===== src/rtl/keypad_lock_pkg.sv =====
// Shared definitions for the keypad lock controller.
//  - state_e  : controller FSM encoding (also driven out on state_out)
//  - KEY_*    : key codes with special meaning
//  - keymap() : (column, row) position on the 4x4 matrix -> key code
package keypad_lock_pkg;

  typedef enum logic [2:0] {
    ST_LOCKED  = 3'd0,
    ST_CHECK   = 3'd1,
    ST_OPEN    = 3'd2,
    ST_PROGRAM = 3'd3,
    ST_LOCKOUT = 3'd4
  } state_e;

  localparam logic [3:0] KEY_MAX_DIGIT = 4'h9;
  localparam logic [3:0] KEY_CLEAR     = 4'hC;

  // Column-major layout: c0=1,4,7,0  c1=2,5,8,F  c2=3,6,9,E  c3=A,B,C,D
  function automatic logic [3:0] keymap(input logic [1:0] col, input logic [1:0] row);
    case ({col, row})
      4'h0: keymap = 4'h1;  4'h1: keymap = 4'h4;  4'h2: keymap = 4'h7;  4'h3: keymap = 4'h0;
      4'h4: keymap = 4'h2;  4'h5: keymap = 4'h5;  4'h6: keymap = 4'h8;  4'h7: keymap = 4'hF;
      4'h8: keymap = 4'h3;  4'h9: keymap = 4'h6;  4'hA: keymap = 4'h9;  4'hB: keymap = 4'hE;
      4'hC: keymap = 4'hA;  4'hD: keymap = 4'hB;  4'hE: keymap = 4'hC;  default: keymap = 4'hD;
    endcase
  endfunction

endpackage


===== src/rtl/keypad_lock_ctrl_if.sv =====
// Pin/status bundle of the keypad lock controller.
//  row_n, lock_btn, prog_btn : board inputs (driven by master)
//  col_n                     : column drive to the keypad
//  key_valid, key_code       : accepted-key pulse and last key
//  digit_count, unlocked, lockout, fail_count, state_out : status for LEDs / 7-seg
interface keypad_lock_ctrl_if;
  logic [3:0] row_n;
  logic       lock_btn;
  logic       prog_btn;
  logic [3:0] col_n;
  logic       key_valid;
  logic [3:0] key_code;
  logic [2:0] digit_count;
  logic       unlocked;
  logic       lockout;
  logic [3:0] fail_count;
  logic [2:0] state_out;

  modport master (output row_n, lock_btn, prog_btn,
                  input  col_n, key_valid, key_code, digit_count, unlocked, lockout,
                         fail_count, state_out);
  modport slave  (input  row_n, lock_btn, prog_btn,
                  output col_n, key_valid, key_code, digit_count, unlocked, lockout,
                         fail_count, state_out);
endinterface


===== src/rtl/keypad_lock_ctrl_scan.sv =====
// keypad_scan: drives one keypad column low at a time, samples the synchronised
// rows at the end of each column slot, reduces a full 4-column scan to
// "exactly one key" or "none", and debounces that result.
//  clk, reset          : clock, async active-high reset
//  row_n               : raw keypad rows (asynchronous)
//  col_n               : one-hot-low column drive
//  key_valid, key_code : one-cycle accept pulse, last accepted key (holds)
module keypad_scan
  import keypad_lock_pkg::*;
#(
  parameter int SCAN_TICKS     = 100000,
  parameter int DEBOUNCE_SCANS = 3
) (
  input  logic       clk,
  input  logic       reset,
  input  logic [3:0] row_n,
  output logic [3:0] col_n,
  output logic       key_valid,
  output logic [3:0] key_code
);
  localparam int TW = $clog2(SCAN_TICKS + 1);
  localparam int DW = $clog2(DEBOUNCE_SCANS + 1);

  logic [3:0]    row_s1_q, row_s2_q;
  logic [TW-1:0] tick_q, tick_d;
  logic [1:0]    col_q, col_d;
  logic [1:0]    acc_n_q, acc_n_d;     // lows seen so far this scan, saturates at 2
  logic [3:0]    acc_code_q, acc_code_d;
  logic          cand_vld_q, cand_vld_d;
  logic [3:0]    cand_code_q, cand_code_d;
  logic [DW-1:0] same_q, same_d;       // consecutive identical scan results
  logic          armed_q, armed_d;     // cleared after accept, set after enough "none" scans
  logic          kv_q, kv_d;
  logic [3:0]    kc_q, kc_d;

  logic [2:0]    low_n, sum;
  logic [1:0]    low_row, n_tot;
  logic [3:0]    code;
  logic          res_vld;
  logic [3:0]    res_code;
  logic [DW-1:0] same_n;

  always_comb begin
    tick_d      = tick_q + TW'(1);
    col_d       = col_q;
    acc_n_d     = acc_n_q;
    acc_code_d  = acc_code_q;
    cand_vld_d  = cand_vld_q;
    cand_code_d = cand_code_q;
    same_d      = same_q;
    armed_d     = armed_q;
    kv_d        = 1'b0;
    kc_d        = kc_q;
    low_n       = 3'd0;
    low_row     = 2'd0;
    n_tot       = 2'd0;
    code        = acc_code_q;
    res_vld     = 1'b0;
    res_code    = 4'h0;
    same_n      = same_q;

    for (int r = 0; r < 4; r++) begin
      if (!row_s2_q[r]) begin
        low_n   = low_n + 3'd1;
        low_row = r[1:0];
      end
    end
    sum   = {1'b0, acc_n_q} + low_n;
    n_tot = (sum > 3'd1) ? 2'd2 : sum[1:0];
    if (acc_n_q == 2'd0 && low_n == 3'd1) code = keymap(col_q, low_row);

    if (tick_q == TW'(SCAN_TICKS - 1)) begin
      tick_d = '0;
      col_d  = col_q + 2'd1;
      if (col_q != 2'd3) begin
        acc_n_d    = n_tot;
        acc_code_d = code;
      end else begin
        acc_n_d    = 2'd0;
        acc_code_d = 4'h0;
        res_vld    = (n_tot == 2'd1);
        res_code   = res_vld ? code : 4'h0;
        if (res_vld == cand_vld_q && res_code == cand_code_q)
          same_n = (same_q == DW'(DEBOUNCE_SCANS)) ? same_q : same_q + DW'(1);
        else begin
          cand_vld_d  = res_vld;
          cand_code_d = res_code;
          same_n      = DW'(1);
        end
        same_d = same_n;
        if (same_n == DW'(DEBOUNCE_SCANS)) begin
          if (armed_q && res_vld) begin
            armed_d = 1'b0;
            kv_d    = 1'b1;
            kc_d    = res_code;
          end else if (!armed_q && !res_vld) begin
            armed_d = 1'b1;
          end
        end
      end
    end
  end

  always_ff @(posedge clk or posedge reset) begin
    if (reset) begin
      row_s1_q    <= 4'hF;
      row_s2_q    <= 4'hF;
      tick_q      <= '0;
      col_q       <= 2'd0;
      acc_n_q     <= 2'd0;
      acc_code_q  <= 4'h0;
      cand_vld_q  <= 1'b0;
      cand_code_q <= 4'h0;
      same_q      <= '0;
      armed_q     <= 1'b1;
      kv_q        <= 1'b0;
      kc_q        <= 4'h0;
    end else begin
      row_s1_q    <= row_n;
      row_s2_q    <= row_s1_q;
      tick_q      <= tick_d;
      col_q       <= col_d;
      acc_n_q     <= acc_n_d;
      acc_code_q  <= acc_code_d;
      cand_vld_q  <= cand_vld_d;
      cand_code_q <= cand_code_d;
      same_q      <= same_d;
      armed_q     <= armed_d;
      kv_q        <= kv_d;
      kc_q        <= kc_d;
    end
  end

  assign col_n     = ~(4'b0001 << col_q);
  assign key_valid = kv_q;
  assign key_code  = kc_q;

endmodule


===== src/rtl/keypad_lock_ctrl.sv =====
// keypad_lock_ctrl: keypad code lock. Collects CODE_LEN digits, compares them
// with a programmable code, counts consecutive failures with a timed lockout,
// and allows re-programming the code while open.
//  clk, reset : clock, async active-high reset
//  bus        : keypad pins, buttons and status outputs (keypad_lock_ctrl_if.slave)
module keypad_lock_ctrl
  import keypad_lock_pkg::*;
#(
  parameter int                  SCAN_TICKS     = 100000,
  parameter int                  DEBOUNCE_SCANS = 3,
  parameter int                  CODE_LEN       = 4,
  parameter logic [4*CODE_LEN-1:0] DEFAULT_CODE = 16'h1111,
  parameter int                  MAX_FAILS      = 3,
  parameter int                  LOCKOUT_TICKS  = 300000000
) (
  input  logic               clk,
  input  logic               reset,
  keypad_lock_ctrl_if.slave  bus
);
  localparam int CW = 4 * CODE_LEN;
  localparam int LW = $clog2(LOCKOUT_TICKS + 1);

  logic       kv;
  logic [3:0] kc;

  keypad_scan #(.SCAN_TICKS(SCAN_TICKS), .DEBOUNCE_SCANS(DEBOUNCE_SCANS)) u_scan (
    .clk       (clk),
    .reset     (reset),
    .row_n     (bus.row_n),
    .col_n     (bus.col_n),
    .key_valid (kv),
    .key_code  (kc)
  );

  state_e        state_q, state_d;
  logic [CW-1:0] entry_q, entry_d, code_q, code_d;
  logic [3:0]    dcnt_q, dcnt_d, fail_q, fail_d;
  logic [LW-1:0] lo_tmr_q, lo_tmr_d;
  logic [2:0]    lock_s_q, prog_s_q;   // [0],[1] synchroniser, [2] previous for edge detect

  logic          lock_edge, prog_edge, digit, clr;
  logic [CW-1:0] key_ext, entry_shift;
  logic [3:0]    fail_inc;

  always_comb begin
    state_d  = state_q;
    entry_d  = entry_q;
    code_d   = code_q;
    dcnt_d   = dcnt_q;
    fail_d   = fail_q;
    lo_tmr_d = lo_tmr_q;
    lock_edge = lock_s_q[1] & ~lock_s_q[2];
    prog_edge = prog_s_q[1] & ~prog_s_q[2];
    digit     = kv && (kc <= KEY_MAX_DIGIT);
    clr       = kv && (kc == KEY_CLEAR);
    key_ext   = '0;
    key_ext[3:0] = kc;
    entry_shift  = (entry_q << 4) | key_ext;
    fail_inc     = (fail_q == 4'd15) ? 4'd15 : fail_q + 4'd1;

    case (state_q)
      ST_LOCKED, ST_PROGRAM: begin
        if (state_q == ST_PROGRAM && lock_edge) begin
          // abort programming; stored code untouched
          state_d = ST_LOCKED;
          entry_d = '0;
          dcnt_d  = 4'd0;
        end else if (clr) begin
          entry_d = '0;
          dcnt_d  = 4'd0;
        end else if (digit) begin
          entry_d = entry_shift;
          dcnt_d  = dcnt_q + 4'd1;
          if (dcnt_q == 4'(CODE_LEN - 1)) begin
            if (state_q == ST_LOCKED) state_d = ST_CHECK;
            else begin
              code_d  = entry_shift;
              entry_d = '0;
              dcnt_d  = 4'd0;
              state_d = ST_OPEN;
            end
          end
        end
      end
      ST_CHECK: begin
        entry_d = '0;
        dcnt_d  = 4'd0;
        if (entry_q == code_q) begin
          state_d = ST_OPEN;
          fail_d  = 4'd0;
        end else begin
          fail_d   = fail_inc;
          lo_tmr_d = '0;
          state_d  = (fail_inc >= 4'(MAX_FAILS)) ? ST_LOCKOUT : ST_LOCKED;
        end
      end
      ST_OPEN: begin
        if (lock_edge)      state_d = ST_LOCKED;
        else if (prog_edge) state_d = ST_PROGRAM;
      end
      ST_LOCKOUT: begin
        if (lo_tmr_q == LW'(LOCKOUT_TICKS - 1)) begin
          lo_tmr_d = '0;
          fail_d   = 4'd0;
          state_d  = ST_LOCKED;
        end else begin
          lo_tmr_d = lo_tmr_q + LW'(1);
        end
      end
      default: state_d = ST_LOCKED;
    endcase
  end

  always_ff @(posedge clk or posedge reset) begin
    if (reset) begin
      state_q  <= ST_LOCKED;
      entry_q  <= '0;
      code_q   <= DEFAULT_CODE;
      dcnt_q   <= 4'd0;
      fail_q   <= 4'd0;
      lo_tmr_q <= '0;
      lock_s_q <= 3'b000;
      prog_s_q <= 3'b000;
    end else begin
      state_q  <= state_d;
      entry_q  <= entry_d;
      code_q   <= code_d;
      dcnt_q   <= dcnt_d;
      fail_q   <= fail_d;
      lo_tmr_q <= lo_tmr_d;
      lock_s_q <= {lock_s_q[1:0], bus.lock_btn};
      prog_s_q <= {prog_s_q[1:0], bus.prog_btn};
    end
  end

  assign bus.key_valid   = kv;
  assign bus.key_code    = kc;
  assign bus.digit_count = dcnt_q[2:0];
  assign bus.unlocked    = (state_q == ST_OPEN) || (state_q == ST_PROGRAM);
  assign bus.lockout     = (state_q == ST_LOCKOUT);
  assign bus.fail_count  = fail_q;
  assign bus.state_out   = state_q;

endmodule

===== src/flat_wrapper.sv =====
// flat-port wrapper written by rule: the top's interface ports become plain ports
module keypad_lock_ctrl_flat import keypad_lock_pkg::*;
#(
  parameter int                  SCAN_TICKS     = 100000,
  parameter int                  DEBOUNCE_SCANS = 3,
  parameter int                  CODE_LEN       = 4,
  parameter logic [4*CODE_LEN-1:0] DEFAULT_CODE = 16'h1111,
  parameter int                  MAX_FAILS      = 3,
  parameter int                  LOCKOUT_TICKS  = 300000000
)
  (clk, reset, bus_row_n, bus_lock_btn, bus_prog_btn, bus_col_n, bus_key_valid, bus_key_code, bus_digit_count, bus_unlocked, bus_lockout, bus_fail_count, bus_state_out);
  keypad_lock_ctrl_if bus_i ();
  input  logic clk;
  input  logic reset;
  input wire logic [$bits(bus_i.row_n)-1:0] bus_row_n;
  input wire logic [$bits(bus_i.lock_btn)-1:0] bus_lock_btn;
  input wire logic [$bits(bus_i.prog_btn)-1:0] bus_prog_btn;
  output wire logic [$bits(bus_i.col_n)-1:0] bus_col_n;
  output wire logic [$bits(bus_i.key_valid)-1:0] bus_key_valid;
  output wire logic [$bits(bus_i.key_code)-1:0] bus_key_code;
  output wire logic [$bits(bus_i.digit_count)-1:0] bus_digit_count;
  output wire logic [$bits(bus_i.unlocked)-1:0] bus_unlocked;
  output wire logic [$bits(bus_i.lockout)-1:0] bus_lockout;
  output wire logic [$bits(bus_i.fail_count)-1:0] bus_fail_count;
  output wire logic [$bits(bus_i.state_out)-1:0] bus_state_out;
  assign bus_i.row_n = bus_row_n;
  assign bus_i.lock_btn = bus_lock_btn;
  assign bus_i.prog_btn = bus_prog_btn;
  assign bus_col_n = bus_i.col_n;
  assign bus_key_valid = bus_i.key_valid;
  assign bus_key_code = bus_i.key_code;
  assign bus_digit_count = bus_i.digit_count;
  assign bus_unlocked = bus_i.unlocked;
  assign bus_lockout = bus_i.lockout;
  assign bus_fail_count = bus_i.fail_count;
  assign bus_state_out = bus_i.state_out;
  keypad_lock_ctrl #(.SCAN_TICKS(SCAN_TICKS), .DEBOUNCE_SCANS(DEBOUNCE_SCANS), .CODE_LEN(CODE_LEN), .DEFAULT_CODE(DEFAULT_CODE), .MAX_FAILS(MAX_FAILS), .LOCKOUT_TICKS(LOCKOUT_TICKS)) u_core (.clk(clk), .reset(reset), .bus(bus_i));
endmodule

===== config.mk =====
export PLATFORM = asap7
export DESIGN_NAME = keypad_lock_ctrl_flat
export DESIGN_NICKNAME = d
export VERILOG_FILES = /design/src/rtl/keypad_lock_pkg.sv /design/src/rtl/keypad_lock_ctrl_if.sv /design/src/rtl/keypad_lock_ctrl_scan.sv /design/src/rtl/keypad_lock_ctrl.sv /design/src/flat_wrapper.sv
export SDC_FILE = /design/constraint.sdc
export NUM_CORES = 1
export LEC_CHECK = 0
export BUFFER_PORTS_ARGS = -buffer_cell BUFx2_ASAP7_75t_R
export CELL_PAD_IN_SITES_DETAIL_PLACEMENT = 1
export CELL_PAD_IN_SITES_GLOBAL_PLACEMENT = 1
export CORE_MARGIN = 2
export CORE_UTILIZATION = 40
export CORNER = TC
export DETAILED_ROUTE_END_ITERATION = 8
export GPL_ROUTABILITY_DRIVEN = 0
export PLACE_DENSITY_LB_ADDON = 0.3
export SLEW_MARGIN = 10
export SYNTH_ARGS = -nofsm -noshare
export SYNTH_HDL_FRONTEND = slang
export SYNTH_SLANG_ARGS = --single-unit

===== constraint.sdc =====
# times in ps, capacitances in fF
create_clock -name clk -period 670 [get_ports clk]
set_input_delay 100.5 -clock clk [delete_from_list [all_inputs] [get_ports clk]]
set_output_delay 100.5 -clock clk [all_outputs]
set_load 1 [all_outputs]

==> Word level (Yosys, flattened, before mapping) <==
Memory sizes are Yosys's and may differ from the RTL's.
Index checks and enable logic that the tools add are counted.
{ "op_classes": {"n_addsub": 10, "order_cmp": 3, "eq_ne": 24, "shift": 1, "mux": 53, "bitwise_logic": 11, "n_reduce_logical": 25} }
{ "ops": {"columns": ["op", "count"], "rows": [
  ["16-bit two-way mux", 5],
  ["29-bit two-way mux", 2],
  ["29-bit one-hot mux with 2 select lines", 1],
  ["4-bit two-way mux", 11],
  ["3-bit two-way mux", 12],
  ["16-bit one-hot mux with 2 select lines", 1],
  ["29-bit by 1-bit adder with 29-bit output (second input constant)", 1],
  ["29-bit == test (second input constant)", 1],
  ["2-bit two-way mux", 9],
  ["17-bit by 1-bit adder with 17-bit output (second input constant)", 1],
  ["17-bit == test (second input constant)", 1],
  ["17-bit two-way mux", 1],
  ["16-bit == test", 1],
  ["16-bit by 4-bit bitwise OR with 16-bit output", 1],
  ["4-bit one-hot mux with 2 select lines", 2],
  ["3-bit one-hot mux with 4 select lines", 1],
  ["3-bit by 1-bit adder with 3-bit output (second input constant)", 3],
  ["3-bit by 1-bit != test with 1-bit output (second input constant)", 3],
  ["4-bit by 1-bit adder with 4-bit output (second input constant)", 2],
  ["4-bit == test (second input constant)", 2],
  ["1-bit two-way mux", 8],
  ["2-bit AND reduction", 4],
  ["4-bit AND reduction", 2],
  ["1-bit logical AND", 7],
  ["other kinds (30)", 45]
]} }
{ "word_totals": {"register_bits": 124, "rom_bits": 64, "in_bits": 8, "output_inout_bits": 21, "elab_cells": 148, "n_memories": 1} }
{ "memory_table": {"columns": ["memory", "words", "word_bits", "rd", "rd_clocked_by_memory_dff", "wr", "line", "source"], "rows": [
  ["(no name shown)", 16, 4, 1, 0, 0, "keypad_lock_pkg.sv:20", "case ({col, row})"]
]} }

==> Longest topological paths before layout <==
Gate-level depths: netlist of run 1.
{ "logic_depth": {"word_depth": 21, "ltp_mapped": 11, "depth_no_buf": 8} }

==> Hierarchy <==
A second synthesis of run 1 with hierarchy kept.
{ "hier_totals": {"cells_unflattened": 672, "area_unflattened_um2": 100.515} }
{ "by_module_without_submodules": {"columns": ["module", "instances", "cells_each", "area_per_inst_um2", "seq_area_each_um2"], "rows": [
  ["keypad_lock_ctrl", 1, 418, 61.761, 29.568],
  ["keypad_scan", 1, 254, 38.754, 17.438]
]} }

==> Worst setup path before layout of run 1 <==
Ideal clock, no wire load.
{ "synth_path": {"path_type": "flip-flop to flip-flop", "start": "reg u_core.lo_tmr_q[2]", "end": "reg u_core.lo_tmr_q[25]", "setup_ps": 18.8, "arrival_ps": 438.1, "t_required_ps": 651.2, "setup_slack_ps": 213.1, "stages_incl_launch_ff": 9, "n_path_buf": 0, "synth_period_minus_slack_ps": 456.9, "path_cell_list": "DFFASRHQNx1 -> OR4x1 -> OR5x1 -> OR4x1 -> OR5x1 -> OR2x2 -> OR5x1 -> XOR2x2 -> AND2x2"} }
{ "synth_via": {"elab_chain_cells": 3, "elab_cells_between_ends": 4, "cone_classes": "add/sub (1); eq/ne (1); mux (2)"} }
{ "synth_lines": {"columns": ["element", "line", "source"], "rows": [
  ["from (decl)", "keypad_lock_ctrl.sv:38", "logic [LW-1:0] lo_tmr_q, lo_tmr_d;"],
  ["from (signal assigned)", "keypad_lock_ctrl.sv:130", "lo_tmr_q <= lo_tmr_d;"],
  ["29-bit by 1-bit adder with 29-bit output / 29-bit == test (equally long branches)", "keypad_lock_ctrl.sv:107, keypad_lock_ctrl.sv:102", null],
  ["29-bit two-way mux *", "keypad_lock_ctrl.sv:102", "if (lo_tmr_q == LW'(LOCKOUT_TICKS - 1)) begin"],
  ["29-bit one-hot mux with 2 select lines *", "keypad_lock_ctrl.sv:61", "case (state_q)"]
]} }
Mark *: on every way between the ends. The rest lies on a longest branch, timed or not.
A chain may end at the register's enable or synchronous reset.

==> Worst setup path after layout of run 1 <==
{ "layout_path": {"start": "reg u_core.state_q[0] (netlist: u_core.bus.state_out[0])", "end": "reg u_core.lo_tmr_q[17]"} }
{ "layout_via": {"elab_chain_cells": 3, "elab_cells_between_ends": 6, "cone_classes": "eq/ne (3); mux (1); reduce/logical (2)"} }
{ "layout_lines": {"columns": ["element", "line", "source"], "rows": [
  ["from (decl)", "keypad_lock_ctrl.sv:35", "state_e state_q, state_d;"],
  ["from (signal assigned)", "keypad_lock_ctrl.sv:125", "state_q <= state_d;"],
  ["3-bit by 1-bit == test with 1-bit output / 3-bit == test (equally long branches)", "keypad_lock_ctrl.sv:61", null],
  ["2-bit != test (no line) / 2-bit nonzero test (equally long branches)", null, null],
  ["2-bit AND reduction (no line)", null, null]
]} }
Parallel ways exist; a longest one is shown, timed or not.

==> run summary, run 1 <==
The run finished with clean final reports. Across the VDD grid, the largest voltage drop is 0.001399 V. The number of placement rows was 57; the maximum number of pins on one net before global-route repair was 125. The adder-cell area share of the yosys netlist came out at 0.002659.

By instance count, the leading cell after synthesis is DFFASRHQNx1_ASAP7_75t_R. The run gives 0 as the final routed DRC violation total. The post-route antenna net violation count came out at 0.

The final critical-path required period is 520.1 ps. The most used flip-flop cell after synthesis is DFFASRHQNx1_ASAP7_75t_R. The fraction of the mapped netlist area in compound gates came out at 0.2090.

For the share of synthesized area occupied by flip-flops and latches, the log shows 0.4763. On the final layout, the worst clock skew is 7.944 ps. The hold slack is 16.55 ps. By startpoint and endpoint, the worst setup path is classified as flop to flop.

The cell count after synthesis came out at 634. Counting flops and latches in the post-synthesis netlist gives 124. The tools report the capturing element type of the critical path as a flop. In this run, post-CTS repair resized a total of 0 instances. From synthesis to final layout, the design area changed by 14.23%. Measured along the x axis, the die boundary spans 19.71 µm.

Setup repair after global routing left no endpoint under its margin. In this run the cell area of the synthesized design comes to 98.69 µm². The largest family of logic cells by synthesized area was compound AO/OA/AOI/OAI gates. In this run the cell area measured after placement is 107.6 µm². The run gives 0 as the total setup violations reported at the end of the flow.

The total routing usage reported by global routing came out at 0.05765. The region available for standard cell placement spans 240.2 µm². The area fraction in and, or, nand and nor cells after synthesis is 0.2009.

After synthesis, the most frequently instantiated cells are DFFASRHQNx1_ASAP7_75t_R (124), INVx1_ASAP7_75t_R (62), AND2x2_ASAP7_75t_R (39). Summing all non-filler instances in the final layout gives an area of 112.7 µm². The biggest area contributor in the post-synthesis netlist is DFFASRHQNx1_ASAP7_75t_R.

Port buffering added 28 buffers. Using the TritonRoute via totals, the vias-per-cell ratio works out to 6.961. CTS built an H-tree with a depth of 4. The logs give 0 for the hold buffer count at cts and 0 for the antenna diode count.

For the total iterations of the first detailed-routing run, the log shows 4. The tightest min-delay check is of the input pin to flop type. For this block, the initial DRC count from the detailed router was 152. The final route contains 6279 vias. During I/O placement, the number of pins put on the boundary was 29. The logs give 0.2339 for the normalized max-slew margin and 124 for the TritonCTS sink count.

After clock tree synthesis, the setup repair step added 0 buffers. Dividing the detail-routed wire length by the instance count gives 2.006 µm. In the detailed route, the total length drawn on M4 is 109 µm. The run gives 734 ps as the required time reported for the critical path endpoint.

For the final routed database, the setup TNS stands at 0 ps. The logs give 0 for the final number of max-transition violations and 163.3 ps for the worst slack at placement. Averaged over all synthesized cells, the footprint is 0.1557 µm². The first global-routing pass estimated 2993 µm of wire. The count of non-filler cells in the finished layout is 902, and the clock latency of the later-clocked register in the worst-skew pair is 86 ps. Across the run, the number of max-cap violations was 0. The pin slew with the least headroom to its limit works out to 245.2 ps.

The number of hold violations in the final report is 0. Counting along the longest clock path gives a buffer depth of 2. For the worst flop-to-flop path, the logic depth is 7. Routed signal wires occupy layers up through M5. After clock tree synthesis, the clock-pin slew on the worst setup and hold paths is 15 ps. The number of clock buffers added by TritonCTS is 17. The floorplan step set the die height to 19.71 µm. Detailed placement finished with a half-perimeter wire length of 1314 µm. Wire length on M3: 937 µm. The fraction of registers with async set or reset after synthesis is 1.000.

TritonCTS built the clock tree. The share of post-route cells with drive strength above 1 was 0.2728. In the post-route analysis, the smallest setup slack over all paths is 149.9 ps. Power spread over the standard cell area amounts to 3368 mW/mm². The number of nets in the final layout was 784; the arrival time reported for the critical path endpoint was 584 ps.

The analysis attributes to cell leakage a power of 85.27 nW. For the via count of the first global-routing pass, the log shows 5991. Routed wire length: 1809 µm. The xor and xnor fraction of the mapped netlist area was 0.06175; the initial standard-cell utilization of the core was 0.4109. Along the worst path, the maximum fanout reaches 26.

Kind of start point of the critical path: a flop. Counting tap cells, the placed design contains a total of 871 instances. The detailed-routing wirelength on M2 is 732 µm. Power comes to 0.3797 mW.

Utilization after layout: 0.4694. For the timing-limited maximum frequency, the log shows 1923 MHz. The top-area cell type share of the netlist area is 0.4763. Portion of the clock cycle consumed by the worst path in the final layout: 0.7762. Yosys attributes the largest share of cell area to DFFASRHQNx1_ASAP7_75t_R (48%), XOR2x2_ASAP7_75t_R (5.2%), OAI21x1_ASAP7_75t_R (3.5%), AND2x2_ASAP7_75t_R (3.5%), OA21x2_ASAP7_75t_R (2.9%). The instance count along the most critical hold path is 1, and the overall die area is 388.4 µm². The number of different library cells used by synthesis comes to 32.

CTS placed an instance of BUFx4_ASAP7_75t_R at the clock tree root. For this run the aggregate overflow at the end of global routing stands at 0. Yosys warning count: 1.
-- routing by layer --
metal / global-route usage / vias to the layer above
M1: - / 2374
M2: 0.1319 / 3657
M3: 0.1182 / 215
M4: 0.01619 / 33
M5: 0.01416 / 0
M6: 0 / 0
M7: 0 / -
-- worst max-delay path, cell delays in order (launching register included) --
cell and delay [ps]:
DFFASRHQNx1_ASAP7_75t_R 76, INVx1_ASAP7_75t_R 30, OR3x1_ASAP7_75t_R 77, INVx1_ASAP7_75t_R 72
AOI21x1_ASAP7_75t_R 80, OR5x1_ASAP7_75t_R 87, XOR2x2_ASAP7_75t_R 45, AND2x2_ASAP7_75t_R 19
-- area by class of cell --
type / count / area (µm²)
Multi-Input combinational cell: 418 / 46.82
Fill cell: 1485 / 127.4
Clock buffer: 20 / 3.951
Tap cell: 114 / 3.324
Sequential cell: 124 / 47.01
Clock inverter: 11 / 1.225
Inverter: 62 / 2.741
Timing Repair Buffer: 29 / 2.245
Tie cell: 124 / 5.424
-- state kept, by name, indices dropped and copies added, names as in the netlist --
| name | count |
|---|---|
| u_core.bus.fail_count | 4 |
| u_core.bus.state_out | 3 |
| u_core.code_q | 16 |
| u_core.dcnt_q | 4 |
| u_core.entry_q | 16 |
| u_core.lo_tmr_q | 29 |
| u_core.lock_s_q | 3 |
| u_core.prog_s_q | 3 |
| u_core.u_scan.acc_code_q | 4 |
| u_core.u_scan.acc_n_q | 2 |
| u_core.u_scan.armed_q | 1 |
| u_core.u_scan.cand_code_q | 4 |
| u_core.u_scan.cand_vld_q | 1 |
| u_core.u_scan.col_q | 2 |
| u_core.u_scan.key_code | 4 |
| u_core.u_scan.key_valid | 1 |
| u_core.u_scan.row_s1_q | 4 |
| u_core.u_scan.row_s2_q | 4 |
| u_core.u_scan.same_q | 2 |
| u_core.u_scan.tick_q | 17 |
-- placed cells by master, fill, tap and decap left out, types with 6 or more instances in the layout --
master                   Yosys  layout
OAI21x1_ASAP7_75t_R         30      30
OR5x1_ASAP7_75t_R           11      11
OAI22x1_ASAP7_75t_R         19      19
AND4x1_ASAP7_75t_R          16      16
NOR2x1_ASAP7_75t_R          15      15
BUFx10_ASAP7_75t_R           0      19
AOI21x1_ASAP7_75t_R         24      24
BUFx2_ASAP7_75t_R           29      28
AO21x1_ASAP7_75t_R          28      28
DFFASRHQNx1_ASAP7_75t_R    124     124
TIEHIx1_ASAP7_75t_R          1     124
XNOR2x2_ASAP7_75t_R          6       6
OR4x1_ASAP7_75t_R           15      15
NAND2x1_ASAP7_75t_R         30      30
OR3x1_ASAP7_75t_R           31      31
AND2x2_ASAP7_75t_R          39      39
AO31x2_ASAP7_75t_R           7       7
OA21x2_ASAP7_75t_R          28      28
XOR2x2_ASAP7_75t_R          32      32
INVx1_ASAP7_75t_R           62      61
OA31x2_ASAP7_75t_R           9       9
OA211x2_ASAP7_75t_R          7       7
OR2x2_ASAP7_75t_R           22      22
AND3x1_ASAP7_75t_R          28      28
-- path summary, 6_finish.rpt --
check                                               startpoint                              end  slack (ps)
max                        u_core.bus.state_out[0]$_DFFE_PP0P_  u_core.lo_tmr_q[17]$_DFFE_PP0P_         150
min                                               bus_lock_btn     u_core.lock_s_q[0]$_DFF_PP0_          17
max reg2reg                u_core.bus.state_out[0]$_DFFE_PP0P_  u_core.lo_tmr_q[17]$_DFFE_PP0P_         150
min reg2reg                       u_core.prog_s_q[0]$_DFF_PP0_     u_core.prog_s_q[1]$_DFF_PP0_          43
max in group asynchronous                                reset     u_core.code_q[4]$_DFFE_PP1P_         485
min in group asynchronous                                reset  u_core.lo_tmr_q[12]$_DFFE_PP0P_          47
-- kinds of logic (layout without fill, tap and decap cells) --
| kind of cell | after synthesis | in the layout |
|---|---|---|
| xor gates and xnor gates | 38 | 38 |
| buffers and inverters | 91 | 122 |
| other | 1 | 124 |
| adders and majority gates | 2 | 2 |
| DFF | 124 | 124 |
| AOI/OAI and AO/OA | 164 | 164 |
| and+or+nand+nor | 214 | 214 |
-- where the power goes --
| part | switching, mW | total, mW | internal, mW |
|---|---|---|---|
| clock network | 0.0980 | 0.228 | 0.130 |
| registers | 0.00155 | 0.128 | 0.127 |
| logic | 0.0171 | 0.0231 | 0.00598 |
(Power assumes the default switching activity.)
==> inputs of run 2 (changes only) <==
==> constraint.sdc (replaced) <==
# times in ps, capacitances in fF
create_clock -name clk -period 480 [get_ports clk]
set_input_delay 72 -clock clk [delete_from_list [all_inputs] [get_ports clk]]
set_output_delay 72 -clock clk [all_outputs]
set_load 1 [all_outputs]
==> run 2 against run 1 <==
Compared with the run above: sequential share of layout area fell by 0.78 points; clock power grew 37%; worst hold slack got worse by 13 ps; utilization increased by 0.90 points; critical endpoint is now u_core.lo_tmr_q[25]$_DFFE_PP0P_; routed wire length up 4.0%; non-clock buffer count up 26; register-to-register slack worse by 130 ps; clock skew fell by 1.7 ps; first-iteration DRC count decreased by 2.0%; total power is 39% higher; critical path type unchanged; combinational power grew 56%; cell count rose by 3.0%; largest cell class unchanged.
==> run summary, run 2 (synthesis gave the netlist of run 1 again) <==
The logs give 149 for the starting DRC count in detailed routing and 3 for the total iterations of the first detailed-routing run. The global routing M3 resource utilization was 0.1285; the chip width was 19.71 µm. No sink is reached through more buffers than the 2 on the longest clock path. The ratio of total power to cell area is 4584 mW/mm².

Tracing the worst setup path back leads to its startpoint at u_core.lo_tmr_q[0]$_DFFE_PP0P_. The portion of the clock cycle consumed by the worst path in the final layout was 0.9509; the via count of the routed design was 6489. Traced cell by cell, the critical path runs through OR4x1 > OR5x1 > OR4x1 > OR5x1 > OR2x2 > OR5x1 > XOR2x2 > AND2x2. The finished layout holds 929 standard cells, fillers aside. The analysis attributes to cell leakage a power of 88.99 nW. Hold timing on the final database bottoms out at a slack of 3.547 ps. The initialized floorplan defines 57 standard-cell rows. Entering global routing, the biggest net connects 67 pins.

CTS built an H-tree with a depth of 4. The switching part of the total was 0.3112; the area added between synthesis and finish was 16.41%. Power comes to 0.5267 mW. For the worst setup skew after layout, the log shows 6.263 ps.

For the pin with the worst max-slew slack, the measured transition is 182.2 ps. The run gives 0 as the number of max-cap violations. The number of antenna diodes in the final layout is 0. The via count of the first global-routing pass came out at 6192.

Ranked by flip-flop count, first place goes to u_core.lo_tmr_q. The core region is 240.2 µm². Internal power comes to 0.3627 mW. The M4 track utilization from global routing was 0.01459. The tools report the worst reg2reg path startpoint as u_core.lo_tmr_q[0]$_DFFE_PP0P_. Along the worst path, the maximum fanout reaches 5.

The detail-routed via count per cell was 6.985; the initial standard-cell utilization of the core was 0.4109. The register with the most flip-flops in the layout has 29 of them. The total setup violations reported at the end of the flow is 0. The total of fill cells in the finished design was 1491. Leaving out fill and tap cells, the most frequent cells in the layout are DFFASRHQNx1_ASAP7_75t_R (124), TIEHIx1_ASAP7_75t_R (124), INVx1_ASAP7_75t_R (61). The first global-routing pass estimated 3109 µm of wire. The run gives 0 ps as the total negative setup slack. STA classifies the critical path endpoint as a flop. In this run the count of I/O pins placed on the die edge is 29. The cell count along the critical path is 8. TritonCTS built the clock tree.

For the timing-limited maximum frequency, the log shows 2191 MHz. The total overflow left after global routing is 0. On the worst path, the slowest cell contributes a delay of 75 ps.

The run gives 0 as the final number of max-transition violations. The number of gates resized after CTS was 0. Arrival time reported for the critical path endpoint: 519 ps.

Data on the critical path is required at its endpoint by 543 ps. The normalized max-slew margin is 0.4308, and the number of hold violations in the final report is 0. Number of nets in the final layout: 810. Counting stages on the worst path, the most repeated cell is OR5x1_ASAP7_75t_R. The worst slack at placement was 30.50 ps; the path depth of the worst reg2reg path was 8.

The clock period could shrink to 456.4 ps. The clock group share of total power was 0.593. The global routing M2 resource utilization came out at 0.1322.

In this run the worst hold path is classified as input pin to asynchronous set/reset pin. The final worst-path setup slack was 23.56 ps. The critical path contains buffers and inverters numbering 0 combined. The part of the total power dissipated in combinational logic is 0.069. Input and output buffers added on the ports amount to 28.

Detailed placer's ending HPWL: 1395 µm. Summing all flip-flop and latch instances after layout gives 47.01 µm². The logs give 85 ps for the clock latency of the later-clocked register in the worst-skew pair and 890 for the post-placement cell count.

The number of buffers created by CTS was 17; the standard cell area after detailed placement was 109.3 µm². The routed design has 1881 µm of wire. The y dimension of the die works out to 19.71 µm. Routed wire length per instance: 2.025 µm. By startpoint and endpoint, the worst setup path is classified as flop to flop.

The power share of the sequential group is 0.338. Setup repair after global routing left no endpoint under its margin. Root buffer selected by CTS: BUFx4_ASAP7_75t_R.

The worst-case IR drop observed on VDD is 0.001890 V. The run gives 0.4784 as the utilization after layout. M2 is the most crowded layer. The final routed DRC violation total is 0. The clock drives 124 sinks. Critical path's top delay family: simple AND/OR/NAND/NOR gates. The share of post-route cells with drive strength above 1 is 0.2969.

The largest registers in the layout are u_core.lo_tmr_q x29, u_core.u_scan.tick_q x17. Kind of start point of the critical path: a flop. The multi-input combinational cells in the finished layout cover a total of 46.82 µm². The die covers 388.4 µm². The logs give 0 for the post-route antenna net violation count and 114.9 µm² for the cell area after layout. Total routing usage reported by global routing: 0.05991. The flow ran to the end, and the final reports show no timing, DRC or antenna violations. The largest individual stage delay along the critical path comes from the cell DFFASRHQNx1_ASAP7_75t_R. The switching component of the power was 0.1639 mW; the clock slew seen by the registers of the worst setup and hold paths was 16 ps.
-- run 2: cell count changes in the layout (fill, tap and decap cells not counted), sizes merged --
cell	delta
BUF	+26
INV	+1
-- run 2: final cells by class --
cell class / instances / area share
Multi-Input combinational cell: 418 / 0.4075
Tie cell: 124 / 0.04721
Clock inverter: 12 / 0.01117
Clock buffer: 20 / 0.03325
Tap cell: 114 / 0.02893
Sequential cell: 124 / 0.4091
Timing Repair Buffer: 55 / 0.03896
Inverter: 62 / 0.02386
-- run 2: path summary, 6_finish.rpt --
path / slack (ps) / to
setup / recovery: 24 / u_core.lo_tmr_q[25]$_DFFE_PP0P_
hold / removal: 4 / u_core.lo_tmr_q[17]$_DFFE_PP0P_
setup reg to reg: 24 / u_core.lo_tmr_q[25]$_DFFE_PP0P_
hold reg to reg: 43 / u_core.u_scan.row_s2_q[1]$_DFF_PP1_
max in group asynchronous: 329 / u_core.code_q[0]$_DFFE_PP1P_
min in group clk: 4 / u_core.u_scan.row_s1_q[0]$_DFF_PP1_
-- run 2: power by group through the flow --
stage          clock network, mW  logic, mW  registers [mW]
2_1_floorplan                  0     0.0302           0.182
3_3_place_gp                   0     0.0345           0.182
3_5_place_dp                   0     0.0349           0.183
4_1_cts                    0.316     0.0357           0.178
5_1_grt                    0.326     0.0385           0.178
6_report                   0.312     0.0361           0.178
-- run 2: what timing repair did --
item | 4_1_cts | 5_1_grt
setup buffers | 0 | 0
hold buffers | 6 | 1
hold endpoints to repair | 6 | 1
-- run 2: layer usage --
| metal | routed length (µm) | share of wire |
|---|---|---|
| M3 | 1011 | 0.54 |
| M5 | 32 | 0.017 |
| M7 | 0 | 0 |
| M6 | 0 | 0 |
| M4 | 105 | 0.056 |
| M2 | 731 | 0.39 |
==> inputs of run 3 (changes only) <==
--- a/config.mk
+++ b/config.mk
@@ -11,6 +11,7 @@
 export CORE_MARGIN = 2
 export CORE_UTILIZATION = 40
 export CORNER = TC
+export CTS_BUF_LIST = BUFx8_ASAP7_75t_R BUFx16f_ASAP7_75t_R
 export DETAILED_ROUTE_END_ITERATION = 8
 export GPL_ROUTABILITY_DRIVEN = 0
 export PLACE_DENSITY_LB_ADDON = 0.3
==> run 3 against run 2 <==
Compared with the run above: worst setup slack got worse by 1.5 ps; first-iteration DRC count is 8.1% lower; critical path depth stayed put; die area is the same; clock skew is 0.93 ps higher; non-clock buffer count fell by 1; global-route usage barely moved; worst hold slack improved by 6.1 ps; critical path type unchanged; largest cell class unchanged; largest power group unchanged.
==> run summary, run 3 (synthesis gave the netlist of run 1 again) <==
After filler insertion, the fill cell instance count of the layout stands at 1486. The ratio of total power to cell area works out to 5363 mW/mm². For the via count of the first global-routing pass, the log shows 6170. The largest voltage drop on the vdd net is 0.002970 V. Post-CTS timing repair inserted 0 buffers for setup. The timing-limited maximum frequency came out at 2184 MHz. Sequential cell area: 47.01 µm².

For flop-to-flop paths, the worst setup slack is 22 ps. Overall power consumption after layout is estimated at 0.6252 mW. In this run the count of I/O pins placed on the die edge is 29.

Setup repair after global routing left no endpoint under its margin. Across all layers, the routed design uses 6519 vias. Setup slack closes at 22.09 ps.

The clock latency of the later-clocked register in the worst-skew pair was 79 ps. The run gives 0 as the total setup violations reported at the end of the flow. TritonCTS built the clock tree. On the worst path, the slowest cell contributes a delay of 74 ps. The run finished with clean final reports. The share of post-route cells with drive strength above 1 is 0.2948, and the starting DRC count in detailed routing is 137. The arrival time reported for the critical path endpoint was 513 ps. The worst reg2reg path endpoint was u_core.lo_tmr_q[25]$_DFFE_PP0P_.

The first TritonRoute pass finished after 3 iterations. The final critical-path required period is 457.9 ps. u_core.lo_tmr_q holds more flip-flops than any other register. The largest individual stage delay along the critical path comes from the cell DFFASRHQNx1_ASAP7_75t_R. The logs give 0.06025 for the total routing usage reported by global routing and 0 for the final number of max-transition violations. The number of placement rows is 57, and the portion of the clock cycle consumed by the worst path in the final layout is 0.9540.

The largest registers in the layout are u_core.lo_tmr_q x29, u_core.u_scan.tick_q x17. During placement, the flow inserted port buffers numbering 28. After detailed placement, the design holds a cell count of 890. Leaving out fill and tap cells, the most frequent cells in the layout are DFFASRHQNx1_ASAP7_75t_R (124), TIEHIx1_ASAP7_75t_R (124), INVx1_ASAP7_75t_R (62). 0 antenna diodes ended up in the layout.

The final global-route overflow total is 0, and the critical path buffer and inverter count is 0. The worst reg2reg path startpoint was u_core.lo_tmr_q[0]$_DFFE_PP0P_. Detailed placement ended at an HPWL of 1395 µm. For the area taken by multi-input logic gates, the log shows 46.82 µm². The path depth of the worst reg2reg path works out to 8. The die covers 388.4 µm². The number of clock buffers added by TritonCTS is 17. Dividing the detail-routed via count by the number of cells gives 7.025. The finished layout holds 928 standard cells, fillers aside. The setup path with the least slack is of type flop to flop. Summed over all cells, the static leakage comes to 92.02 nW. The root buffer selected by CTS is BUFx8_ASAP7_75t_R. The critical path goes through OR4x1 > OR5x1 > OR4x1 > OR5x1 > OR2x2 > OR5x1 > XOR2x2 > AND2x2. Most frequent cell on the critical path: OR5x1_ASAP7_75t_R. The normalized max-slew margin was 0.4244; the required time reported for the critical path endpoint was 535 ps. The worst setup path is captured at a flop.

The post-route antenna net violation count was 0. The critical path's top delay family was simple AND/OR/NAND/NOR gates. The number of gates resized after CTS was 0.

The tools report the floorplan core area as 240.2 µm². The run gives 30.50 ps as the worst slack at placement. The first global-routing pass estimated 3124 µm of wire. The clock net in this run drives a total of 124 sinks. The clock tree synthesis step divided the H-tree into 4 levels. Y dimension of the die: 19.71 µm. Path type of the worst min-delay path: input pin to asynchronous set/reset pin.

Entering global routing, the biggest net connects 67 pins. For the worst setup skew after layout, the log shows 7.195 ps. Along the worst path, the maximum fanout reaches 5. Setup total negative slack on the finished layout was measured at 0 ps. Buffers inserted to repair hold after CTS numbered 6. The number of max-cap violations was 0; the clock slew seen by the registers of the worst setup and hold paths was 13 ps.

The worst setup path is launched from a flop. The initial standard-cell utilization of the core was 0.4109; the maximum number of buffers from clock root to sink was 2. For the number of hold violations in the final report, the log shows 0. Compared with the post-synthesis result, the final layout area differs by 18.13%. Final routed DRC violation total: 0. The chip width was 19.71 µm; the number of nets in the final layout was 809.

Summed over all layers, the routed wires come to 1885 µm. The routed wire length per instance was 2.031 µm. At the pin with the least slew margin, the transition time is 184.2 ps. Number of flip-flops in the largest register: 29.
## run 3: worst max path at each step
stage / start / end / slack, ps / depth (start not counted)
detailed placement: u_core.u_scan.row_s2_q[2]$_DFF_PP1_ / u_core.u_scan.key_code[0]$_DFFE_PP0P_ / 30 / 8
CTS: u_core.lo_tmr_q[0]$_DFFE_PP0P_ / u_core.lo_tmr_q[25]$_DFFE_PP0P_ / 25 / 8
global route: u_core.u_scan.row_s2_q[2]$_DFF_PP1_ / u_core.u_scan.key_code[0]$_DFFE_PP0P_ / 12 / 8
floorplan: u_core.lo_tmr_q[2]$_DFFE_PP0P_ / u_core.lo_tmr_q[25]$_DFFE_PP0P_ / 23 / 8
global placement: u_core.lo_tmr_q[0]$_DFFE_PP0P_ / u_core.lo_tmr_q[25]$_DFFE_PP0P_ / 34 / 8
finish: u_core.lo_tmr_q[0]$_DFFE_PP0P_ / u_core.lo_tmr_q[25]$_DFFE_PP0P_ / 22 / 8
## run 3: worst reg2reg max path, stage by stage, from the launching register on
cell	delay, ps
DFFASRHQNx1_ASAP7_75t_R	74
OR4x1_ASAP7_75t_R	47
OR5x1_ASAP7_75t_R	54
OR4x1_ASAP7_75t_R	49
OR5x1_ASAP7_75t_R	64
OR2x2_ASAP7_75t_R	37
OR5x1_ASAP7_75t_R	55
XOR2x2_ASAP7_75t_R	37
AND2x2_ASAP7_75t_R	19
## run 3: final cells by class
| cell class | count | area share |
|---|---|---|
| flip-flops and latches | 124 | 0.4032 |
| tie cells | 124 | 0.04652 |
| well taps | 114 | 0.02851 |
| clock buffers | 18 | 0.04702 |
| inverters | 62 | 0.02351 |
| clock inverters | 14 | 0.01188 |
| repair buffers | 54 | 0.03777 |
| multi-input cells | 418 | 0.4016 |
## run 3: power breakdown
| part | total (mW) | switching (mW) | internal (mW) | leakage (nW) |
|---|---|---|---|---|
| Combinational | 0.0359 | 0.0256 | 0.0103 | 63.9 |
| Sequential | 0.179 | 0.00115 | 0.178 | 18.1 |
| Clock | 0.410 | 0.156 | 0.254 | 9.99 |
## run 3: layer usage
layer	vias to the layer above	routed length (µm)	global-route usage
M5	0	33	0.01344
M4	33	115	0.01609
M7	-	0	0
M6	0	0	0
M2	3779	732	0.1347
M3	282	1004	0.1278
M1	2425	-	-
## run 3: stage by stage
step / instance area, µm² / hold slack, ps / utilization
6_report: 116.6 / 9.671 / 0.4854
5_1_grt: 116.6 / 8.431 / 0.4854
4_1_cts: 116.6 / 10.39 / 0.4854
3_5_place_dp: 109.3 / 48.09 / 0.4550
3_3_place_gp: 109.3 / 47.89 / 0.4550
2_1_floorplan: 104.1 / 46.63 / -
